`src/rtl/noc_test_node_pkg.sv`:
```
// Shared NoC test-node definitions: flit field layout, coordinate width,
// body pattern, TX state encoding and flit builder helpers.
package noc_test_node_pkg;

  localparam int NOC_DATA_WIDTH = 32;
  localparam int COORD_W        = 4;

  // Header flit field positions (LSB of each field)
  localparam int HDR_DST_X_LSB = 0;
  localparam int HDR_DST_Y_LSB = 4;
  localparam int HDR_SRC_X_LSB = 8;
  localparam int HDR_SRC_Y_LSB = 12;
  localparam int HDR_LEN_LSB   = 16;
  localparam int HDR_SEQ_LSB   = 24;

  // Constant carried in the top half of every body flit
  localparam logic [15:0] BODY_PATTERN = 16'hA5A5;

  typedef enum logic [2:0] {
    TX_IDLE = 3'd0,
    TX_HEAD = 3'd1,
    TX_BODY = 3'd2,
    TX_GAP  = 3'd3,
    TX_DONE = 3'd4
  } tx_state_e;

  // Low 32 bits of a header flit; wider flits are zero-extended by the caller.
  function automatic logic [31:0] make_header(
    input logic [COORD_W-1:0] dst_x,
    input logic [COORD_W-1:0] dst_y,
    input logic [COORD_W-1:0] src_x,
    input logic [COORD_W-1:0] src_y,
    input logic [7:0]         len,
    input logic [7:0]         seq
  );
    logic [31:0] h;
    h = '0;
    h[HDR_DST_X_LSB +: COORD_W] = dst_x;
    h[HDR_DST_Y_LSB +: COORD_W] = dst_y;
    h[HDR_SRC_X_LSB +: COORD_W] = src_x;
    h[HDR_SRC_Y_LSB +: COORD_W] = src_y;
    h[HDR_LEN_LSB   +: 8]       = len;
    h[HDR_SEQ_LSB   +: 8]       = seq;
    return h;
  endfunction

  // Low 32 bits of body flit number idx of packet seq.
  function automatic logic [31:0] make_body(
    input logic [7:0] idx,
    input logic [7:0] seq
  );
    return {BODY_PATTERN, seq, idx};
  endfunction

endpackage

```
`src/rtl/noc_test_rx.sv`:
```
// Receive checker: always ready, follows packet framing and counts complete,
// well-formed packets addressed to this node. Count saturates at 255.
module noc_test_rx
  import noc_test_node_pkg::*;
#(
  parameter int X_ID       = 0,
  parameter int Y_ID       = 0,
  parameter int DATA_WIDTH = NOC_DATA_WIDTH
) (
  input  logic                  clk_i,
  input  logic                  rst_i,
  input  logic                  valid_i,
  output logic                  ready_o,
  input  logic [DATA_WIDTH-1:0] flit_i,
  input  logic                  header_i,
  input  logic                  tail_i,
  output logic [7:0]            num_o
);

  logic       ready_q, ready_d;
  logic       in_pkt_q, in_pkt_d;
  logic       dest_ok_q, dest_ok_d;
  logic       good_q, good_d;
  logic [7:0] len_q, len_d;
  logic [7:0] seq_q, seq_d;
  logic [8:0] cnt_q, cnt_d;
  logic [7:0] num_q, num_d;

  logic       accept;
  logic       hdr_dest_ok;
  logic       body_ok;
  logic [8:0] cnt_next;
  logic       count_pkt;

  // Receive state registers
  always_ff @(posedge clk_i or posedge rst_i) begin
    if (rst_i) begin
      ready_q   <= 1'b0;
      in_pkt_q  <= 1'b0;
      dest_ok_q <= 1'b0;
      good_q    <= 1'b0;
      len_q     <= '0;
      seq_q     <= '0;
      cnt_q     <= '0;
      num_q     <= '0;
    end else begin
      ready_q   <= ready_d;
      in_pkt_q  <= in_pkt_d;
      dest_ok_q <= dest_ok_d;
      good_q    <= good_d;
      len_q     <= len_d;
      seq_q     <= seq_d;
      cnt_q     <= cnt_d;
      num_q     <= num_d;
    end
  end

  // Packet framing, body pattern check and saturating packet counter
  always_comb begin
    ready_d   = 1'b1;
    in_pkt_d  = in_pkt_q;
    dest_ok_d = dest_ok_q;
    good_d    = good_q;
    len_d     = len_q;
    seq_d     = seq_q;
    cnt_d     = cnt_q;
    num_d     = num_q;
    count_pkt = 1'b0;

    accept      = valid_i & ready_q;
    hdr_dest_ok = (flit_i[HDR_DST_X_LSB +: COORD_W] == COORD_W'(X_ID)) &&
                  (flit_i[HDR_DST_Y_LSB +: COORD_W] == COORD_W'(Y_ID));
    // cnt_q is the index this flit should carry; a count past 255 can never match
    body_ok  = (flit_i == DATA_WIDTH'(make_body(cnt_q[7:0], seq_q))) && !cnt_q[8];
    cnt_next = cnt_q + 9'd1;

    if (accept) begin
      if (header_i) begin
        // A header always (re)starts a packet, even in the middle of one
        dest_ok_d = hdr_dest_ok;
        len_d     = flit_i[HDR_LEN_LSB +: 8];
        seq_d     = flit_i[HDR_SEQ_LSB +: 8];
        cnt_d     = 9'd1;
        good_d    = 1'b1;
        if (tail_i) begin
          in_pkt_d  = 1'b0;
          count_pkt = hdr_dest_ok && (flit_i[HDR_LEN_LSB +: 8] == 8'd1);
        end else begin
          in_pkt_d = 1'b1;
        end
      end else if (in_pkt_q) begin
        cnt_d  = cnt_next;
        good_d = good_q & body_ok;
        if (tail_i) begin
          in_pkt_d  = 1'b0;
          count_pkt = dest_ok_q && good_q && body_ok && (cnt_next == {1'b0, len_q});
        end
      end
    end

    if (count_pkt && (num_q != 8'hFF)) begin
      num_d = num_q + 8'd1;
    end
  end

  assign ready_o = ready_q;
  assign num_o   = num_q;

endmodule

```
`src/rtl/noc_test_node.sv`:
```
// NoC test endpoint: TX generates NUM_PACKETS packets of PKT_LEN flits to
// (DEST_X_ID,DEST_Y_ID); RX counts good packets addressed to (X_ID,Y_ID).
// Handshake: a flit moves on a rising edge where valid & ready are both high;
// while valid is high and ready low, flit and markers stay unchanged, and
// valid is a function of registered state only (never of ready).
// noc_rst_n is an active-high asynchronous reset despite its name.
module noc_test_node
  import noc_test_node_pkg::*;
#(
  parameter int X_ID        = 0,
  parameter int Y_ID        = 0,
  parameter int DEST_X_ID   = 1,
  parameter int DEST_Y_ID   = 1,
  parameter int DATA_WIDTH  = NOC_DATA_WIDTH,
  parameter int PKT_LEN     = 4,
  parameter int NUM_PACKETS = 16,
  parameter int GAP         = 2
) (
  input  logic                  noc_clk,
  input  logic                  noc_rst_n,
  input  logic                  receive_valid,
  output logic                  receive_ready,
  input  logic [DATA_WIDTH-1:0] receive_flit,
  input  logic                  receive_is_header,
  input  logic                  receive_is_tail,
  output logic                  sender_valid,
  input  logic                  sender_ready,
  output logic [DATA_WIDTH-1:0] sender_flit,
  output logic                  sender_is_header,
  output logic                  sender_is_tail,
  output logic [7:0]            receive_num
);

  localparam logic [7:0] LEN8 = 8'(PKT_LEN);
  localparam logic [7:0] LAST = 8'(PKT_LEN - 1);

  tx_state_e   state_q, state_d;
  logic [7:0]  seq_q, seq_d;
  logic [7:0]  idx_q, idx_d;
  logic [31:0] sent_q, sent_d;
  logic [31:0] gap_q, gap_d;
  logic [31:0] flit32;
  logic        pkt_done;

  // TX state register and counters
  always_ff @(posedge noc_clk or posedge noc_rst_n) begin
    if (noc_rst_n) begin
      state_q <= TX_IDLE;
      seq_q   <= '0;
      idx_q   <= '0;
      sent_q  <= '0;
      gap_q   <= '0;
    end else begin
      state_q <= state_d;
      seq_q   <= seq_d;
      idx_q   <= idx_d;
      sent_q  <= sent_d;
      gap_q   <= gap_d;
    end
  end

  // TX next state and flit outputs (outputs depend on state only)
  always_comb begin
    state_d          = state_q;
    seq_d            = seq_q;
    idx_d            = idx_q;
    sent_d           = sent_q;
    gap_d            = gap_q;
    pkt_done         = 1'b0;
    sender_valid     = 1'b0;
    sender_is_header = 1'b0;
    sender_is_tail   = 1'b0;
    flit32           = '0;

    case (state_q)
      TX_IDLE: begin
        state_d = (NUM_PACKETS > 0) ? TX_HEAD : TX_DONE;
      end
      TX_HEAD: begin
        sender_valid     = 1'b1;
        sender_is_header = 1'b1;
        sender_is_tail   = (PKT_LEN == 1);
        flit32 = make_header(COORD_W'(DEST_X_ID), COORD_W'(DEST_Y_ID),
                             COORD_W'(X_ID), COORD_W'(Y_ID), LEN8, seq_q);
        if (sender_ready) begin
          if (PKT_LEN > 1) begin
            state_d = TX_BODY;
            idx_d   = 8'd1;
          end else begin
            pkt_done = 1'b1;
          end
        end
      end
      TX_BODY: begin
        sender_valid   = 1'b1;
        sender_is_tail = (idx_q == LAST);
        flit32         = make_body(idx_q, seq_q);
        if (sender_ready) begin
          if (idx_q == LAST) begin
            pkt_done = 1'b1;
          end else begin
            idx_d = idx_q + 8'd1;
          end
        end
      end
      TX_GAP: begin
        if (gap_q == 32'(GAP - 1)) begin
          state_d = (sent_q < 32'(NUM_PACKETS)) ? TX_HEAD : TX_DONE;
        end else begin
          gap_d = gap_q + 32'd1;
        end
      end
      default: begin
        state_d = TX_DONE;
      end
    endcase

    // Tail accepted: advance sequence (wraps at 255) and pick gap or next packet
    if (pkt_done) begin
      seq_d  = seq_q + 8'd1;
      sent_d = sent_q + 32'd1;
      gap_d  = '0;
      if (GAP > 0) begin
        state_d = TX_GAP;
      end else begin
        state_d = (sent_d < 32'(NUM_PACKETS)) ? TX_HEAD : TX_DONE;
      end
    end
  end

  assign sender_flit = DATA_WIDTH'(flit32);

  noc_test_rx #(
    .X_ID       (X_ID),
    .Y_ID       (Y_ID),
    .DATA_WIDTH (DATA_WIDTH)
  ) u_rx (
    .clk_i    (noc_clk),
    .rst_i    (noc_rst_n),
    .valid_i  (receive_valid),
    .ready_o  (receive_ready),
    .flit_i   (receive_flit),
    .header_i (receive_is_header),
    .tail_i   (receive_is_tail),
    .num_o    (receive_num)
  );

endmodule

```
`config.mk`:
```
export PLATFORM = ihp-sg13g2
export DESIGN_NAME = noc_test_node
export DESIGN_NICKNAME = d
export VERILOG_FILES = /design/src/rtl/noc_test_node_pkg.sv /design/src/rtl/noc_test_rx.sv /design/src/rtl/noc_test_node.sv
export SDC_FILE = /design/constraint.sdc
export NUM_CORES = 1
export LEC_CHECK = 0
export ABC_AREA = 1
export ABC_CLOCK_PERIOD_IN_PS = 3000
export BUFFER_PORTS_ARGS = -buffer_cell sg13g2_buf_1
export CORE_UTILIZATION = 55
export CTS_BUF_LIST = sg13g2_buf_4
export DETAILED_ROUTE_END_ITERATION = 6
export PLACE_DENSITY = 0.78
export SKIP_CTS_REPAIR_TIMING = 1
export SLEW_MARGIN = 30
export SYNTH_ARGS = -nofsm -noshare
export SYNTH_HDL_FRONTEND = slang
export SYNTH_SLANG_ARGS = --single-unit
```
`constraint.sdc`:
```
create_clock -name noc_clk -period 3 [get_ports noc_clk]
set_clock_uncertainty 0.1 [all_clocks]
set_input_delay 0 -clock noc_clk [delete_from_list [all_inputs] [get_ports noc_clk]]
set_output_delay 0 -clock noc_clk [all_outputs]
set_load 0.02 [all_outputs]
```
`ihp-sg13g2_excerpts/config.mk`:
```
# Some lines of ihp-sg13g2/config.mk
# A value set with ?= is a default, which the design's own settings replace.
export DONT_USE_CELLS += \
sg13g2_lgcp_1 \
sg13g2_sighold \
sg13g2_slgcp_1 \
sg13g2_dfrbp_2
export IO_PLACER_V ?= Metal2
export IO_PLACER_H ?= Metal3
export MIN_ROUTING_LAYER    ?= Metal2
export MAX_ROUTING_LAYER    ?= Metal5
```
`ihp-sg13g2_excerpts/tech.lef`:
```
# Some lines of ihp-sg13g2/lef/sg13g2_tech.lef
LAYER Metal2
  TYPE ROUTING ;
  DIRECTION VERTICAL ;
  PITCH 0.48 ;
  WIDTH 0.20 ;
END Metal2
LAYER Metal3
  TYPE ROUTING ;
  DIRECTION HORIZONTAL ;
  PITCH 0.42 ;
  WIDTH 0.20 ;
END Metal3
LAYER Metal4
  TYPE ROUTING ;
  DIRECTION VERTICAL ;
  PITCH 0.48 ;
  WIDTH 0.20 ;
END Metal4
LAYER Metal5
  TYPE ROUTING ;
  DIRECTION HORIZONTAL ;
  PITCH 0.42 ;
  WIDTH 0.20 ;
END Metal5
# Some lines of ihp-sg13g2/lef/sg13g2_stdcell.lef
SITE CoreSite
  CLASS CORE ;
  SIZE 0.48 BY 3.78 ;
END CoreSite
```
`ihp-sg13g2_excerpts/setRC.tcl`:
```
# Some lines of ihp-sg13g2/setRC.tcl
# kohm/um and pF/um, for estimates until the routed wires are extracted.
set_layer_rc -layer Metal2 -resistance 2.53519E-03 -capacitance 1.69121E-04
set_layer_rc -layer Metal3 -resistance 1.54329E-03 -capacitance 1.82832E-04
set_layer_rc -layer Metal4 -resistance 6.31424E-04 -capacitance 1.66454E-04
set_layer_rc -layer Metal5 -resistance 6.84051E-04 -capacitance 8.57431E-05
set_wire_rc -signal -resistance 2.07259E-03 -capacitance 1.73072E-04
set_wire_rc -clock -resistance 2.48603E-03 -capacitance 1.44812E-04
```
`ihp-sg13g2_excerpts/cells.lib`:
```
/* Parts of the Liberty data used for synthesis and timing (excerpt, values as in the source). It
   holds, for a selection of cell families, the type with the most total area after synthesis of run
   1. Some cells of the worst setup path after synthesis of run 1 are included. Some of that path's
   arcs have their delay table, with only the index points near the path's slews and loads. Other
   cells, attributes and tables are omitted. */
/* ihp-sg13g2/lib/sg13g2_stdcell_typ_1p20V_25C.lib */
library (sg13g2_stdcell_typ_1p20V_25C) {
  delay_model : table_lookup;
  capacitive_load_unit (1,pf);
  leakage_power_unit : "1pW";
  time_unit : "1ns";
  voltage_unit : "1V";
  input_threshold_pct_fall : 50;
  input_threshold_pct_rise : 50;
  nom_temperature : 25;
  nom_voltage : 1.2;
  output_threshold_pct_fall : 50;
  output_threshold_pct_rise : 50;
  slew_lower_threshold_pct_fall : 20;
  slew_lower_threshold_pct_rise : 20;
  slew_upper_threshold_pct_fall : 80;
  slew_upper_threshold_pct_rise : 80;
  operating_conditions (sg13g2_stdcell_typ_1p20V_25C) {
    process : 1;
    temperature : 25;
    voltage : 1.2;
  }
  lu_table_template (TIMING_DELAY_7x7ds1) {
    variable_1 : input_net_transition;
    variable_2 : total_output_net_capacitance;
  }
  cell (sg13g2_buf_4) {
    area : 14.5152;
    pin (X) {
      direction : "output";
      function : "A";
      max_capacitance : 1.2;
      timing () {
        related_pin : "A";
        timing_sense : positive_unate;
        timing_type : combinational;
        cell_fall (TIMING_DELAY_7x7ds1) {
          index_1 ("0.0186, 0.0966");
          index_2 ("0.001, 0.0936");
          values ( \
            "0.0624446, 0.126646", \
            "0.0998451, 0.165055" \
          );
        }
      }
    }
    pin (A) {
      direction : "input";
      capacitance : 0.00370215;
      rise_capacitance : 0.0038592;
      fall_capacitance : 0.00354511;
    }
  }
  cell (sg13g2_dfrbpq_1) {
    area : 48.9888;
    cell_leakage_power : 510.516;
    pin (Q) {
      direction : "output";
      function : "IQ";
      max_capacitance : 0.3;
    }
    pin (CLK) {
      direction : "input";
      capacitance : 0.00276968;
      rise_capacitance : 0.00296935;
      fall_capacitance : 0.00253673;
    }
    pin (D) {
      direction : "input";
      capacitance : 0.00141962;
      rise_capacitance : 0.00140953;
      fall_capacitance : 0.00142972;
    }
    pin (RESET_B) {
      direction : "input";
      capacitance : 0.00508666;
      rise_capacitance : 0.00509659;
      fall_capacitance : 0.00507838;
    }
    ff (IQ,IQN) {
      clear : "RESET_B'";
      clocked_on : "CLK";
      next_state : "D";
    }
  }
  cell (sg13g2_inv_1) {
    area : 5.4432;
    cell_leakage_power : 63.0032;
    pin (Y) {
      direction : "output";
      function : "!(A)";
      max_capacitance : 0.3;
    }
    pin (A) {
      direction : "input";
      capacitance : 0.00286745;
      rise_capacitance : 0.0029192;
      fall_capacitance : 0.00281571;
    }
  }
  cell (sg13g2_inv_2) {
    area : 7.2576;
    pin (Y) {
      direction : "output";
      function : "!(A)";
      max_capacitance : 0.6;
      timing () {
        related_pin : "A";
        timing_sense : negative_unate;
        timing_type : combinational;
        cell_fall (TIMING_DELAY_7x7ds1) {
          index_1 ("0.0186, 0.0966");
          index_2 ("0.001, 0.0468");
          values ( \
            "0.0173028, 0.0716669", \
            "0.0342181, 0.117249" \
          );
        }
      }
    }
    pin (A) {
      direction : "input";
      capacitance : 0.00567488;
      rise_capacitance : 0.0057764;
      fall_capacitance : 0.00557335;
    }
  }
  cell (sg13g2_nand2_1) {
    area : 7.2576;
    cell_leakage_power : 81.2456;
    pin (Y) {
      direction : "output";
      function : "!(A*B)";
      max_capacitance : 0.3;
    }
    pin (A) {
      direction : "input";
      capacitance : 0.00288593;
      rise_capacitance : 0.00292764;
      fall_capacitance : 0.00284422;
    }
    pin (B) {
      direction : "input";
      capacitance : 0.00297812;
      rise_capacitance : 0.00309603;
      fall_capacitance : 0.0028602;
    }
  }
  cell (sg13g2_nand4_1) {
    area : 10.8864;
    pin (Y) {
      direction : "output";
      function : "!(A*B*C*D)";
      max_capacitance : 0.3;
      timing () {
        related_pin : "A";
        timing_sense : negative_unate;
        timing_type : combinational;
        cell_fall (TIMING_DELAY_7x7ds1) {
          index_1 ("0.0966, 0.174");
          index_2 ("0.001, 0.0234");
          values ( \
            "0.0832838, 0.269501", \
            "0.101703, 0.302745" \
          );
        }
      }
    }
    pin (A) {
      direction : "input";
      capacitance : 0.00287103;
      rise_capacitance : 0.00290247;
      fall_capacitance : 0.00283958;
    }
    pin (B) {
      direction : "input";
      capacitance : 0.00301034;
      rise_capacitance : 0.00310698;
      fall_capacitance : 0.00291369;
    }
    pin (C) {
      direction : "input";
      capacitance : 0.00302907;
      rise_capacitance : 0.00313842;
      fall_capacitance : 0.00291972;
    }
    pin (D) {
      direction : "input";
      capacitance : 0.00299934;
      rise_capacitance : 0.00312127;
      fall_capacitance : 0.00287742;
    }
  }
  cell (sg13g2_nor2_1) {
    area : 7.2576;
    cell_leakage_power : 82.9235;
    pin (Y) {
      direction : "output";
      function : "!(A+B)";
      max_capacitance : 0.3;
    }
    pin (A) {
      direction : "input";
      capacitance : 0.00304068;
      rise_capacitance : 0.00301218;
      fall_capacitance : 0.00306918;
    }
    pin (B) {
      direction : "input";
      capacitance : 0.00291906;
      rise_capacitance : 0.00299277;
      fall_capacitance : 0.00284534;
    }
  }
  cell (sg13g2_nor3_2) {
    area : 16.3296;
    pin (Y) {
      direction : "output";
      function : "!(A+B+C)";
      max_capacitance : 0.6;
      timing () {
        related_pin : "C";
        timing_sense : negative_unate;
        timing_type : combinational;
        cell_rise (TIMING_DELAY_7x7ds1) {
          index_1 ("0.0186, 0.0966, 0.174, 0.3294, 0.6408");
          index_2 ("0.001, 0.0468");
          values ( \
            "0.0462979, 0.253526", \
            "0.0695274, 0.282839", \
            "0.0837911, 0.313448", \
            "0.103388, 0.372808", \
            "0.131708, 0.469908" \
          );
        }
      }
    }
    pin (A) {
      direction : "input";
      capacitance : 0.00575969;
      rise_capacitance : 0.00569391;
      fall_capacitance : 0.00582547;
    }
    pin (B) {
      direction : "input";
      capacitance : 0.0057518;
      rise_capacitance : 0.00575015;
      fall_capacitance : 0.00575344;
    }
    pin (C) {
      direction : "input";
      capacitance : 0.00557185;
      rise_capacitance : 0.00574315;
      fall_capacitance : 0.00540054;
    }
  }
  cell (sg13g2_xnor2_1) {
    area : 14.5152;
    cell_leakage_power : 194.767;
    pin (Y) {
      direction : "output";
      function : "!(A^B)";
      max_capacitance : 0.3;
    }
    pin (A) {
      direction : "input";
      capacitance : 0.00562179;
      rise_capacitance : 0.00565498;
      fall_capacitance : 0.0055886;
    }
    pin (B) {
      direction : "input";
      capacitance : 0.00508831;
      rise_capacitance : 0.00510961;
      fall_capacitance : 0.00506701;
    }
  }
}
```
Use of the excerpt's cells after synthesis of run 1
{"cell": "dfrbpq_1", "count": 120, "total_area_um2": 5878.7}
{"cell": "nor2_1", "count": 102, "total_area_um2": 740.3}
{"cell": "nand2_1", "count": 95, "total_area_um2": 689.5}
{"cell": "inv_1", "count": 105, "total_area_um2": 571.5}
{"cell": "xnor2_1", "count": 29, "total_area_um2": 420.9}
{"cell": "nand4_1", "count": 19, "total_area_um2": 206.8}
{"cell": "nor3_2", "count": 5, "total_area_um2": 81.6}
{"cell": "buf_4", "count": 2, "total_area_um2": 29.0}
{"cell": "inv_2", "count": 2, "total_area_um2": 14.5}
{"cell": "other types (21)", "count": 260, "total_area_um2": 2585.3}
{"cell": "all cells", "count": 739, "total_area_um2": 11218.2}

Slew, load and delay along the worst setup path after synthesis of run 1
OpenSTA, ideal clock, no wires.
{"block": "synth_path_start", "path_kind": "register -> register", "launch_clk_at_ns": 0.0000}
{"cell": "dfrbpq_1", "pins": "CLK->Q", "edges": "rise->rise", "input_slew_ns": 0.0000, "output_load_pF": 0.0181, "arc_delay_ns": 0.1970}
{"cell": "inv_2", "pins": "A->Y", "edges": "rise->fall", "input_slew_ns": 0.0827, "output_load_pF": 0.0085, "arc_delay_ns": 0.0440}
{"cell": "nor2_2", "pins": "B->Y", "edges": "fall->rise", "input_slew_ns": 0.0302, "output_load_pF": 0.0029, "arc_delay_ns": 0.0402}
{"cell": "nand2_1", "pins": "A->Y", "edges": "rise->fall", "input_slew_ns": 0.0328, "output_load_pF": 0.0028, "arc_delay_ns": 0.0423}
{"cell": "nor2_1", "pins": "B->Y", "edges": "fall->rise", "input_slew_ns": 0.0322, "output_load_pF": 0.0055, "arc_delay_ns": 0.0662}
{"cell": "nand3_1", "pins": "A->Y", "edges": "rise->fall", "input_slew_ns": 0.0656, "output_load_pF": 0.0036, "arc_delay_ns": 0.0755}
{"cell": "buf_4", "pins": "A->X", "edges": "fall->fall", "input_slew_ns": 0.0620, "output_load_pF": 0.0161, "arc_delay_ns": 0.0938}
{"cell": "nor3_2", "pins": "C->Y", "edges": "fall->rise", "input_slew_ns": 0.0288, "output_load_pF": 0.0170, "arc_delay_ns": 0.1218}
{"cell": "nand4_1", "pins": "A->Y", "edges": "rise->fall", "input_slew_ns": 0.1429, "output_load_pF": 0.0159, "arc_delay_ns": 0.2237}
{"cell": "nor3_2", "pins": "C->Y", "edges": "fall->rise", "input_slew_ns": 0.2158, "output_load_pF": 0.0170, "arc_delay_ns": 0.1728}
{"cell": "nand4_1", "pins": "A->Y", "edges": "rise->fall", "input_slew_ns": 0.1649, "output_load_pF": 0.0079, "arc_delay_ns": 0.1608}
{"cell": "nor3_1", "pins": "C->Y", "edges": "fall->rise", "input_slew_ns": 0.1414, "output_load_pF": 0.0030, "arc_delay_ns": 0.1086}
{"cell": "nor2_1", "pins": "A->Y", "edges": "rise->fall", "input_slew_ns": 0.0964, "output_load_pF": 0.0014, "arc_delay_ns": 0.0528}
{"block": "synth_capture", "arrival_ns": 1.3995, "required_ns": 2.7782, "path_slack_ns": 1.3787}

==> impl_metrics.toml, run 1 <==
[outcome]
status = "finished with violations"
violations = "fanout limit"

[die]
die_h_um = 178
initial_utilization_pct = 56.3
core.rowCount = 37
die_w_um = 178
core-area_sq_um = 19900
nWellTaps = 0
io_pins = 82
die_area_sq_um = 31600

[yosys]
syn_avg_cell_area_sq_um = 15.2
synth_seq_cells = 120
synth_ff_type = "dfrbpq_1"
post_synth_most_frequent_cells = "dfrbpq_1 (120), inv_1 (105), nor2_1 (102)"
yosysTopAreaCell = "dfrbpq_1"
yosysMostFrequentCell = "dfrbpq_1"
syn_inst = 739
synth_top_cell_area_share_pct = 52.4
yosysUniqueCellTypes = 30
yosysWarnings = 1
ys_seq_area_share_pct = 52.4
netlist_area_sq_um = 11200
synth_area_leaders = "dfrbpq_1 (52%), nor2_1 (6.6%), nand2_1 (6.1%), inv_1 (5.1%), xnor2_1 (3.8%)"

[detailed_routing]
vias = 5451
drt_iter0_drc = 374
dr_wl_metal4_um = 788
routedWlPerCell_um = 22.4
metal3_length_um = 8110
metal2_length_um = 11600
drt-vias-per-instance = 5.95
drc_errors = 0
routed_wl_um = 20500
ant_nets = 0
drtPass1Iterations = 5

[timing]
fin_hold_ws_ns = 0.0803
rsz0062_at_grt = "false"
min_period_ns = 2.58
fmax_mhz = 387
worst_slew_pin_slew_ns = 0.413
worst_slack_ns = 0.419
slew_headroom_pct = 83.5
setup_viol = 0
finalCritPeriodShare_pct = 86.0
hold_viol = 0
slew_violations = 0
drv_fanout = 1
fin_setup_tns_ns = 0

[grt]
use_metal2_pct = 22.7
grt_pass1_vias = 5317
grt_max_degree = 17
antenna_found_initial = 0
grt_pass1_wl_um = 32000
top_usage_layer = "Metal2"
grt_util_metal3_pct = 12.3
grtUsageTotal_pct = 8.51
globalRoutemetal4Util_pct = 0.0999
overflow = 0

[clock_tree]
insertion_delay_ns = 0.38
htree_num_levels = 5
cts_root_buf = "buf_4"
cts_buffer_depth = 3
cts_tree = "built"
tritoncts.num_buffers = 49
clock_sinks = 120
clk_pin_slew_ns = 0.04

[pwr]
power-per-cell-area_nw_per_um2 = 266
vdd_ir_drop_max_v = 0.00683
p_leak_nw = 502

[layout]
fillers = 966
diodes = 0
drive_above_1_share_pct = 6.66
syn2layout_area_growth_pct = 16.9
utilization_pct = 65.7
fin_nets = 948

[place]
gp_congestion = 0.509
io_buffers = 77
place_hpwl_um = 14900
dpl_worst_slack_ns = 0.855

[critical_path]
cp_max_fo = 8
worstSetupEndpointType = "register"
cp.required_ns = 3.16
crit_arrival_ns = 2.74
critPathKind = "reg2reg"
worstSetupStartpointType = "register"

[hold_path]
hold_class = "in2reg"

[job]
drv_cap = 0
==> cell type report <==
class | count | area, sq um | area share (%)
clock buffers | 49 | 711 | 5.43
clock inverters | 8 | 43.5 | 0.332
inverters | 107 | 586 | 4.47
multi-input cells | 487 | 4560 | 34.8
flip-flops and latches | 120 | 5880 | 44.8
tie cells | 5 | 36.3 | 0.277
repair buffers | 140 | 1300 | 9.90
==> cell usage in the layout, fill, tap and decap left out, drive strengths merged, types with 8 or more instances in the layout <==
cell,count
nand3,26
nor2,104
buf,158
nor3,44
xor2,16
nor4,21
mux2,9
dlygate4sd3,31
xnor2,29
nand2b,9
nand4,19
a21oi,41
nand2,98
nor2b,16
and2,8
inv,115
o21ai,31
dfrbpq,120
==> where the power goes <==
part	total, mW	switching [mW]	internal [mW]
sequential	2.22	0.0338	2.19
clock	1.04	0.438	0.602
combinational	0.223	0.123	0.100
total	3.49	0.595	2.89
==> worst paths after layout <==
path	endpoint	slack [ns]	from	cells past startpoint
worst max-delay path	u_rx.num_o[2]$_DFFE_PP0P_	0.42	u_rx.cnt_q[0]$_DFFE_PP0P_	17
min in group asynchronous	sent_q[22]$_DFFE_PP0P_	0.24	noc_rst_n	3
worst min register to register	u_rx.good_q$_DFFE_PP0P_	0.19	u_rx.good_q$_DFFE_PP0P_	2
worst max register to register	u_rx.num_o[2]$_DFFE_PP0P_	0.42	u_rx.cnt_q[0]$_DFFE_PP0P_	17
worst min-delay path	u_rx.seq_q[3]$_DFFE_PP0P_	0.08	receive_flit[27]	4
max in group asynchronous	sent_q[11]$_DFFE_PP0P_	1.83	noc_rst_n	6
==> worst max-delay path: stages, from the launching register on <==
cell           delay (ns)
dfrbpq_1             0.18
buf_1                0.18
inv_1                0.06
nand2_1              0.04
nand4_1              0.11
nor4_1               0.12
dlygate4sd3_1        0.41
nand2_1              0.04
dlygate4sd3_1        0.37
nor3_1               0.12
nand2_1              0.09
nor2_1               0.08
nand2_1              0.08
nand2_2              0.05
buf_1                0.15
nand2_2              0.14
nand2_1              0.06
nand2_1              0.06
==> state kept, by name, indices dropped and copies added (netlist names), 3 cells and up <==
| register | count |
|---|---|
| idx_q | 8 |
| gap_q | 32 |
| state_q | 3 |
| u_rx.seq_q | 8 |
| u_rx.cnt_q | 9 |
| u_rx.len_q | 8 |
| u_rx.num_o | 8 |
| sent_q | 32 |
| seq_q | 8 |
==> routing by layer <==
metal   up-vias  part of all wire (%)
Metal4        2                   3.8
Metal5        -                 0.020
Metal3      156                    40
Metal1     2836                     -
Metal2     2457                    57
==> cells by family (layout without fill, tap and decap cells) <==
family | Yosys count | in the layout | synth area share, %
AOI/OAI and AO/OA | 79 | 79 | 6.53
other | 2 | 5 | 0.129
DFF | 120 | 120 | 52.4
buffers and inverters | 130 | 304 | 6.86
xor gates and xnor gates | 45 | 45 | 5.82
muxes | 9 | 9 | 1.46
and+or+nand+nor | 354 | 354 | 26.8
==> per-stage QoR <==
step                      std cells  power [mW]  cell area (sq um)
after floorplan                 742        2.39              11200
after global placement          828        2.43              11800
after detailed placement        828        2.43              11800
after CTS                       885        3.46              12600
after global routing            916        3.60              13100
final                           916        3.49              13100
Power figures use the tool's default switching activity.
==> inputs of run 2 (changes only) <==
--- a/config.mk
+++ b/config.mk
@@ -12,8 +12,10 @@
 export CTS_BUF_LIST = sg13g2_buf_4
 export DETAILED_ROUTE_END_ITERATION = 6
 export PLACE_DENSITY = 0.78
+export RECOVER_POWER = 100
 export SKIP_CTS_REPAIR_TIMING = 1
 export SLEW_MARGIN = 30
 export SYNTH_ARGS = -nofsm -noshare
 export SYNTH_HDL_FRONTEND = slang
+export SYNTH_HIERARCHICAL = 1
 export SYNTH_SLANG_ARGS = --single-unit
==> run 2 against run 1 <==
The flow still finishes with violations (fanout limit); hold slack lost 0.0089 ns; utilization grew 0.64 points; setup slack gained 0.13 ns; combinational power increased to 2.8 times the previous value; maximum frequency grew 5.2%; synthesized cell count grew 1.5%; critical path depth shrank 4; register-to-register slack improved by 0.13 ns; largest power group unchanged; highest routed layer is now Metal4; critical endpoint is now u_rx/num_o[0]$_DFFE_PP0P_; sequential share of layout area decreased by 0.73 points; sequential power grew 18%; global-route usage grew 0.19 points; first-iteration DRC count fell by 6.7%.
==> impl_metrics.toml, run 2 <==
[critical_path]
crit_arrival_ns = 2.61
cp_max_fo = 7
slowest_delay_ns = 0.39
r2r_setup_slack_ns = 0.55
critPathKind = "reg2reg"
path_cells = "xnor2_1 -> nand3_1 -> dlygate4sd3_1 -> nor2_1 -> dlygate4sd3_1 -> nand3_1 -> nor3_1 -> nand2_2 -> nand2_1 -> buf_1 -> nand2_1 -> nand2_1 -> nand2_1"
timing.critical_path.mode_cell = "nand2_1"
cp_slowest_cell = "dlygate4sd3_1"
worstSetupStartpointType = "register"
worstSetupEndpointType = "register"
cp.required_ns = 3.16

[detailed_routing]
drt-vias-per-instance = 6.07
ant_nets = 0
drtPass1Iterations = 5
drc_errors = 0
vias = 5685
routedWlPerCell_um = 23.1
drt_iter0_drc = 349
routed_wl_um = 21600

[pwr]
p_seq_share_pct = 61.2
clkPwrFrac_pct = 24.2
combPwrFrac_pct = 14.5
total_power_mw = 4.30
power-per-cell-area_nw_per_um2 = 323
p_leak_nw = 495
p_sw_mw = 0.955
p_sw_share_pct = 22.2
p_int_mw = 3.34
vdd_ir_drop_max_v = 0.00339

[grt]
grt_max_degree = 17
grtUsageTotal_pct = 8.69
overflow = 0
grt_pass1_vias = 5569
grt_pass1_wl_um = 33300
antenna_found_initial = 0

[place]
place_inst = 846
dpl_worst_slack_ns = 0.901
place_hpwl_um = 15600
gp_congestion = 0.577
io_buffers = 77

[timing]
hold_viol = 0
drv_fanout = 1
worst_slew_pin_slew_ns = 0.356
fmax_mhz = 408
slew_headroom_pct = 85.8
finalCritPeriodShare_pct = 81.8
setup_viol = 0
worst_slack_ns = 0.546
slew_violations = 0
rsz0062_at_grt = "false"
fin_hold_ws_ns = 0.0714
min_period_ns = 2.45
fin_setup_tns_ns = 0

[die]
die_area_sq_um = 32000
die_w_um = 179
nWellTaps = 0
core-area_sq_um = 20100
io_pins = 82
die_h_um = 179
initial_utilization_pct = 56.8
core.rowCount = 37

[clock_tree]
clk_pin_slew_ns = 0.04
cts_root_buf = "buf_4"
cts_buffer_depth = 3
tritoncts.num_buffers = 49
clock_sinks = 120
cts_tree = "built"
htree_num_levels = 5
insertion_delay_ns = 0.38

[layout]
largestRegisters = "gap_q x32, sent_q x32, u_rx/cnt_q x9"
diodes = 0
fin_nets = 969
drive_above_1_share_pct = 6.30
fillers = 973
final_common_cell = "dfrbpq_1"
syn2layout_area_growth_pct = 17.0
final_cell_mix = "dfrbpq_1 (120), buf_1 (113), nand2_1 (111)"
finalNonFillerCells = 937

[yosys]
synth_top_cell_area_share_pct = 51.6
post_synth_most_frequent_cells = "dfrbpq_1 (120), nand2_1 (107), inv_1 (100)"
synth_ff_type = "dfrbpq_1"
syn_avg_cell_area_sq_um = 15.2
ys_seq_area_share_pct = 51.6
syn_inst = 750
yosysUniqueCellTypes = 35
yosysTopAreaCell = "dfrbpq_1"
yosysMostFrequentCell = "dfrbpq_1"
synth_seq_cells = 120
synth_area_leaders = "dfrbpq_1 (52%), nand2_1 (6.8%), nor2_1 (6.3%), xnor2_1 (5.2%), inv_1 (4.8%)"
yosysWarnings = 4
netlist_area_sq_um = 11400

[job]
drv_cap = 0

[outcome]
violations = "fanout limit"
status = "finished with violations"

[hold_path]
hold_class = "in2reg"
==> run 2: changes by cell type after synthesis, sizes merged, moves of 5 or more <==
| cell | previous run | this run |
|---|---|---|
| nand2 | 98 | 116 |
| nand3 | 26 | 38 |
| xnor2 | 29 | 41 |
| a21oi | 41 | 30 |
| inv | 107 | 100 |
| o21ai | 31 | 38 |
| nand4 | 19 | 13 |
| nand2b | 9 | 4 |
| nor4 | 21 | 16 |
==> run 2: critical path: cells and delay by family, from the launching register on <==
family	cells	cell delay (ns)
buffers and inverters	3	0.92
AND/OR/NAND/NOR	9	0.92
XOR/XNOR	1	0.13
flip-flops	1	0.26
==> run 2: power groups by stage <==
stage | Combinational [mW] | Sequential (mW) | Clock [mW]
2_1_floorplan | 0.458 | 2.61 | 0
4_1_cts | 0.593 | 2.63 | 1.05
3_5_place_dp | 0.588 | 2.65 | 0
3_3_place_gp | 0.566 | 2.64 | 0
6_report | 0.625 | 2.63 | 1.04
5_1_grt | 0.698 | 2.66 | 1.14
==> run 2: cells by family (layout without fill, tap and decap cells) <==
kind of cell | after synthesis | after routing | synth area share [%]
flops | 120 | 120 | 51.6
buf+inv | 120 | 304 | 6.28
mux | 9 | 9 | 1.43
compound gates | 79 | 79 | 6.56
simple gates | 367 | 367 | 27.3
other cells | 2 | 5 | 0.127
xor+xnor | 53 | 53 | 6.75
==> run 2: stage by stage <==
step | util [%] | instance area, sq um
2_1_floorplan | - | 11400
3_3_place_gp | 60.1 | 12100
3_5_place_dp | 60.1 | 12100
4_1_cts | 63.9 | 12800
5_1_grt | 66.4 | 13300
6_report | 66.4 | 13300
==> run 2: layout make-up <==
type                            count  area, sq um  share of cell area (%)
Multi-Input combinational cell    508         4740                    35.5
Inverter                          100          544                    4.08
Clock inverter                      8         43.5                   0.327
Tie cell                            5         36.3                   0.272
Clock buffer                       49          711                    5.34
Sequential cell                   120         5880                    44.1
Timing Repair Buffer              147         1380                    10.3
==> run 2: routing by layer <==
layer   GRT usage (%)  wire (um)  vias up
Metal3           13.1       8880      154
Metal4          0.225        831        0
Metal2           22.4      11900     2643
Metal5              0          0        -
Metal1              -          -     2888
==> run 2: worst paths after layout <==
path,cells after the start,start,to
max,13,u_rx/cnt_q[1]$_DFFE_PP0P_,u_rx/num_o[0]$_DFFE_PP0P_
min,4,receive_flit[24],u_rx/seq_q[0]$_DFFE_PP0P_
max reg2reg,13,u_rx/cnt_q[1]$_DFFE_PP0P_,u_rx/num_o[0]$_DFFE_PP0P_
min reg2reg,1,seq_q[0]$_DFFE_PP0P_,seq_q[0]$_DFFE_PP0P_
max in group asynchronous,6,noc_rst_n,idx_q[7]$_DFFE_PP0P_
min in group asynchronous,3,noc_rst_n,u_rx/num_o[4]$_DFFE_PP0P_
==> inputs of run 3 (changes only) <==
--- a/config.mk
+++ b/config.mk
@@ -5,13 +5,13 @@
 export SDC_FILE = /design/constraint.sdc
 export NUM_CORES = 1
 export LEC_CHECK = 0
-export ABC_AREA = 1
-export ABC_CLOCK_PERIOD_IN_PS = 3000
+export ABC_AREA = 0
+export ABC_CLOCK_PERIOD_IN_PS = 2200
 export BUFFER_PORTS_ARGS = -buffer_cell sg13g2_buf_1
-export CORE_UTILIZATION = 55
+export CORE_UTILIZATION = 54
 export CTS_BUF_LIST = sg13g2_buf_4
 export DETAILED_ROUTE_END_ITERATION = 6
-export PLACE_DENSITY = 0.78
+export PLACE_DENSITY = 0.79
 export RECOVER_POWER = 100
 export SKIP_CTS_REPAIR_TIMING = 1
 export SLEW_MARGIN = 30
==> constraint.sdc (replaced) <==
create_clock -name noc_clk -period 2.2 [get_ports noc_clk]
set_clock_uncertainty 0.1 [all_clocks]
set_input_delay 0 -clock noc_clk [delete_from_list [all_inputs] [get_ports noc_clk]]
set_output_delay 0 -clock noc_clk [all_outputs]
set_load 0.02 [all_outputs]
==> run 3 against run 2 <==
Final cell count is 9.3% lower; the run ends with hold timing, fanout limit unresolved; clock power is 37% higher; largest power group unchanged; die area is 6.8% higher; critical path type unchanged; setup slack worse by 0.47 ns; maximum frequency is 16% higher; clock-buffer cell count stayed put; hold slack worse by 0.084 ns; sequential share of layout area is 0.81 points lower; utilization is 4.7 points lower; non-clock buffer count is 4 higher; largest cell class unchanged.
==> impl_metrics.toml, run 3 <==
[job]
drv_cap = 0

[pwr]
p_leak_nw = 604
vdd_ir_drop_max_v = 0.00304
power-per-cell-area_nw_per_um2 = 350

[hold_path]
hold_class = "in2reg"
hold_depth = 7
hold_path_end = "u_rx/good_q$_DFFE_PP0P_"
min-delay-start = "receive_flit[6]"

[die]
core.rowCount = 39
nWellTaps = 0
die_area_sq_um = 34200
die_h_um = 185
io_pins = 82
core-area_sq_um = 22000
die_w_um = 185
initial_utilization_pct = 55.1

[yosys]
yosysTopAreaCell = "dfrbpq_1"
netlist_area_sq_um = 12100
synth_area_leaders = "dfrbpq_1 (48%), xnor2_1 (6.5%), xor2_1 (3.8%), nand4_1 (3.4%), mux2_1 (3.0%)"
ys_seq_area_share_pct = 48.5
synth_seq_cells = 120
syn_avg_cell_area_sq_um = 17.6
yosysUniqueCellTypes = 40
synth_ff_type = "dfrbpq_1"
syn_inst = 690
post_synth_most_frequent_cells = "dfrbpq_1 (120), xnor2_1 (54), nor2_1 (47)"
yosysMostFrequentCell = "dfrbpq_1"
synth_top_cell_area_share_pct = 48.5
yosysWarnings = 4

[grt]
grtUsageTotal_pct = 8.31
grt_pass1_vias = 5282
use_metal2_pct = 22.5
top_usage_layer = "Metal2"
grt_pass1_wl_um = 33600
grt_max_degree = 17
overflow = 0
antenna_found_initial = 0
grt_util_metal3_pct = 11.8
globalRoutemetal4Util_pct = 0.105

[timing]
fin_setup_tns_ns = 0
fin_hold_ws_ns = -0.0126
fmax_mhz = 472
setup_viol = 0
finalCritPeriodShare_pct = 96.4
hold_viol = 1
min_period_ns = 2.12
drv_fanout = 1
worst_slew_pin_slew_ns = 0.511
slew_headroom_pct = 79.6
slew_violations = 0

[layout]
drive_above_1_share_pct = 8.59
syn2layout_area_growth_pct = 11.9
fin_nets = 882
utilization_pct = 61.7
fillers = 1096
final_common_cell = "buf_1"
diodes = 0
final_cell_mix = "buf_1 (121), dfrbpq_1 (120), xnor2_1 (54)"
largestRegisters = "gap_q x32, sent_q x32, u_rx/cnt_q x9"

[clock_tree]
cts_buffer_depth = 3
clk_pin_slew_ns = 0.04
htree_num_levels = 5
clock_sinks = 120
tritoncts.num_buffers = 49
insertion_delay_ns = 0.39
cts_root_buf = "buf_4"
cts_tree = "built"

[outcome]
violations = "hold timing, fanout limit"
status = "finished with violations"

[detailed_routing]
ant_nets = 0
routedWlPerCell_um = 25.5
drt-vias-per-instance = 6.53
drc_errors = 0
routed_wl_um = 21700
vias = 5548
drtPass1Iterations = 5
drt_iter0_drc = 397

[critical_path]
critPathKind = "reg2reg"
rr_worst_depth = 9
r2r_setup_slack_ns = 0.08
reg2reg_from = "u_rx/cnt_q[0]$_DFFE_PP0P_"
worstSetupEndpointType = "register"
cp-startpoint = "u_rx/cnt_q[0]$_DFFE_PP0P_"
cp_max_fo = 8
crit_arrival_ns = 2.27
r2r-end = "u_rx/num_o[3]$_DFFE_PP0P_"
cp.required_ns = 2.35
worstSetupStartpointType = "register"

[place]
io_buffers = 77
place_hpwl_um = 16000
gp_congestion = 0.469
==> run 3: how the worst max path moves through the flow <==
stage | to | slack (ns)
floorplan | gap_q[0]$_DFFE_PP0P_ | 0.45
global placement | u_rx/num_o[3]$_DFFE_PP0P_ | 0.28
detailed placement | u_rx/num_o[3]$_DFFE_PP0P_ | 0.19
CTS | u_rx/num_o[3]$_DFFE_PP0P_ | 0.16
global route | u_rx/num_o[3]$_DFFE_PP0P_ | -0.04
finish | u_rx/num_o[3]$_DFFE_PP0P_ | 0.08
==> run 3: per-stage QoR <==
step / cells / power, mW / instance area, sq um / setup slack [ns]
2_1_floorplan: 693 / 3.27 / 12200 / 0.454
5_1_grt: 850 / 4.90 / 13600 / -0.0414
4_1_cts: 821 / 4.72 / 13100 / 0.156
3_3_place_gp: 764 / 3.30 / 12400 / 0.281
3_5_place_dp: 764 / 3.32 / 12400 / 0.188
6_report: 850 / 4.75 / 13600 / 0.0797
==> run 3: layer usage <==
metal / wire length [um] / share of wire (%)
Metal2: 12300 / 57
Metal3: 8480 / 39
Metal4: 935 / 4.3
Metal5: 0 / 0
==> run 3: cell type report <==
cell class,count,area (sq um),share of cell area (%)
sequential,120,5880,43.3
multi-input combinational,482,5350,39.4
timing repair buffer,151,1360,10.0
clock buffer,49,711,5.24
inverter,35,196,1.44
clock inverter,8,43.5,0.321
tie,5,36.3,0.267
==> run 3: cells by family after synthesis <==
family	after synthesis	synth area share, %
other cells	2	0.120
compound gates	77	6.40
mux	20	2.99
flops	120	48.5
buf+inv	86	7.15
xor+xnor	86	10.3
simple gates	299	24.6
==> run 3: critical path, cell delays in order, from the launching register on <==
cell and delay [ns]:
dfrbpq_1 0.22, buf_1 0.18, nand3_1 0.28, nor3_2 0.24, o21ai_1 0.11, a22oi_1 0.11, nand4_1 0.23, a21oi_2 0.20
and4_1 0.21, xor2_1 0.11
==> run 3: power breakdown <==
| group | switching (mW) | internal [mW] | total, mW |
|---|---|---|---|
| Combinational | 0.142 | 0.143 | 0.285 |
| Sequential | 0.0453 | 3.01 | 3.05 |
| Clock | 0.594 | 0.820 | 1.42 |
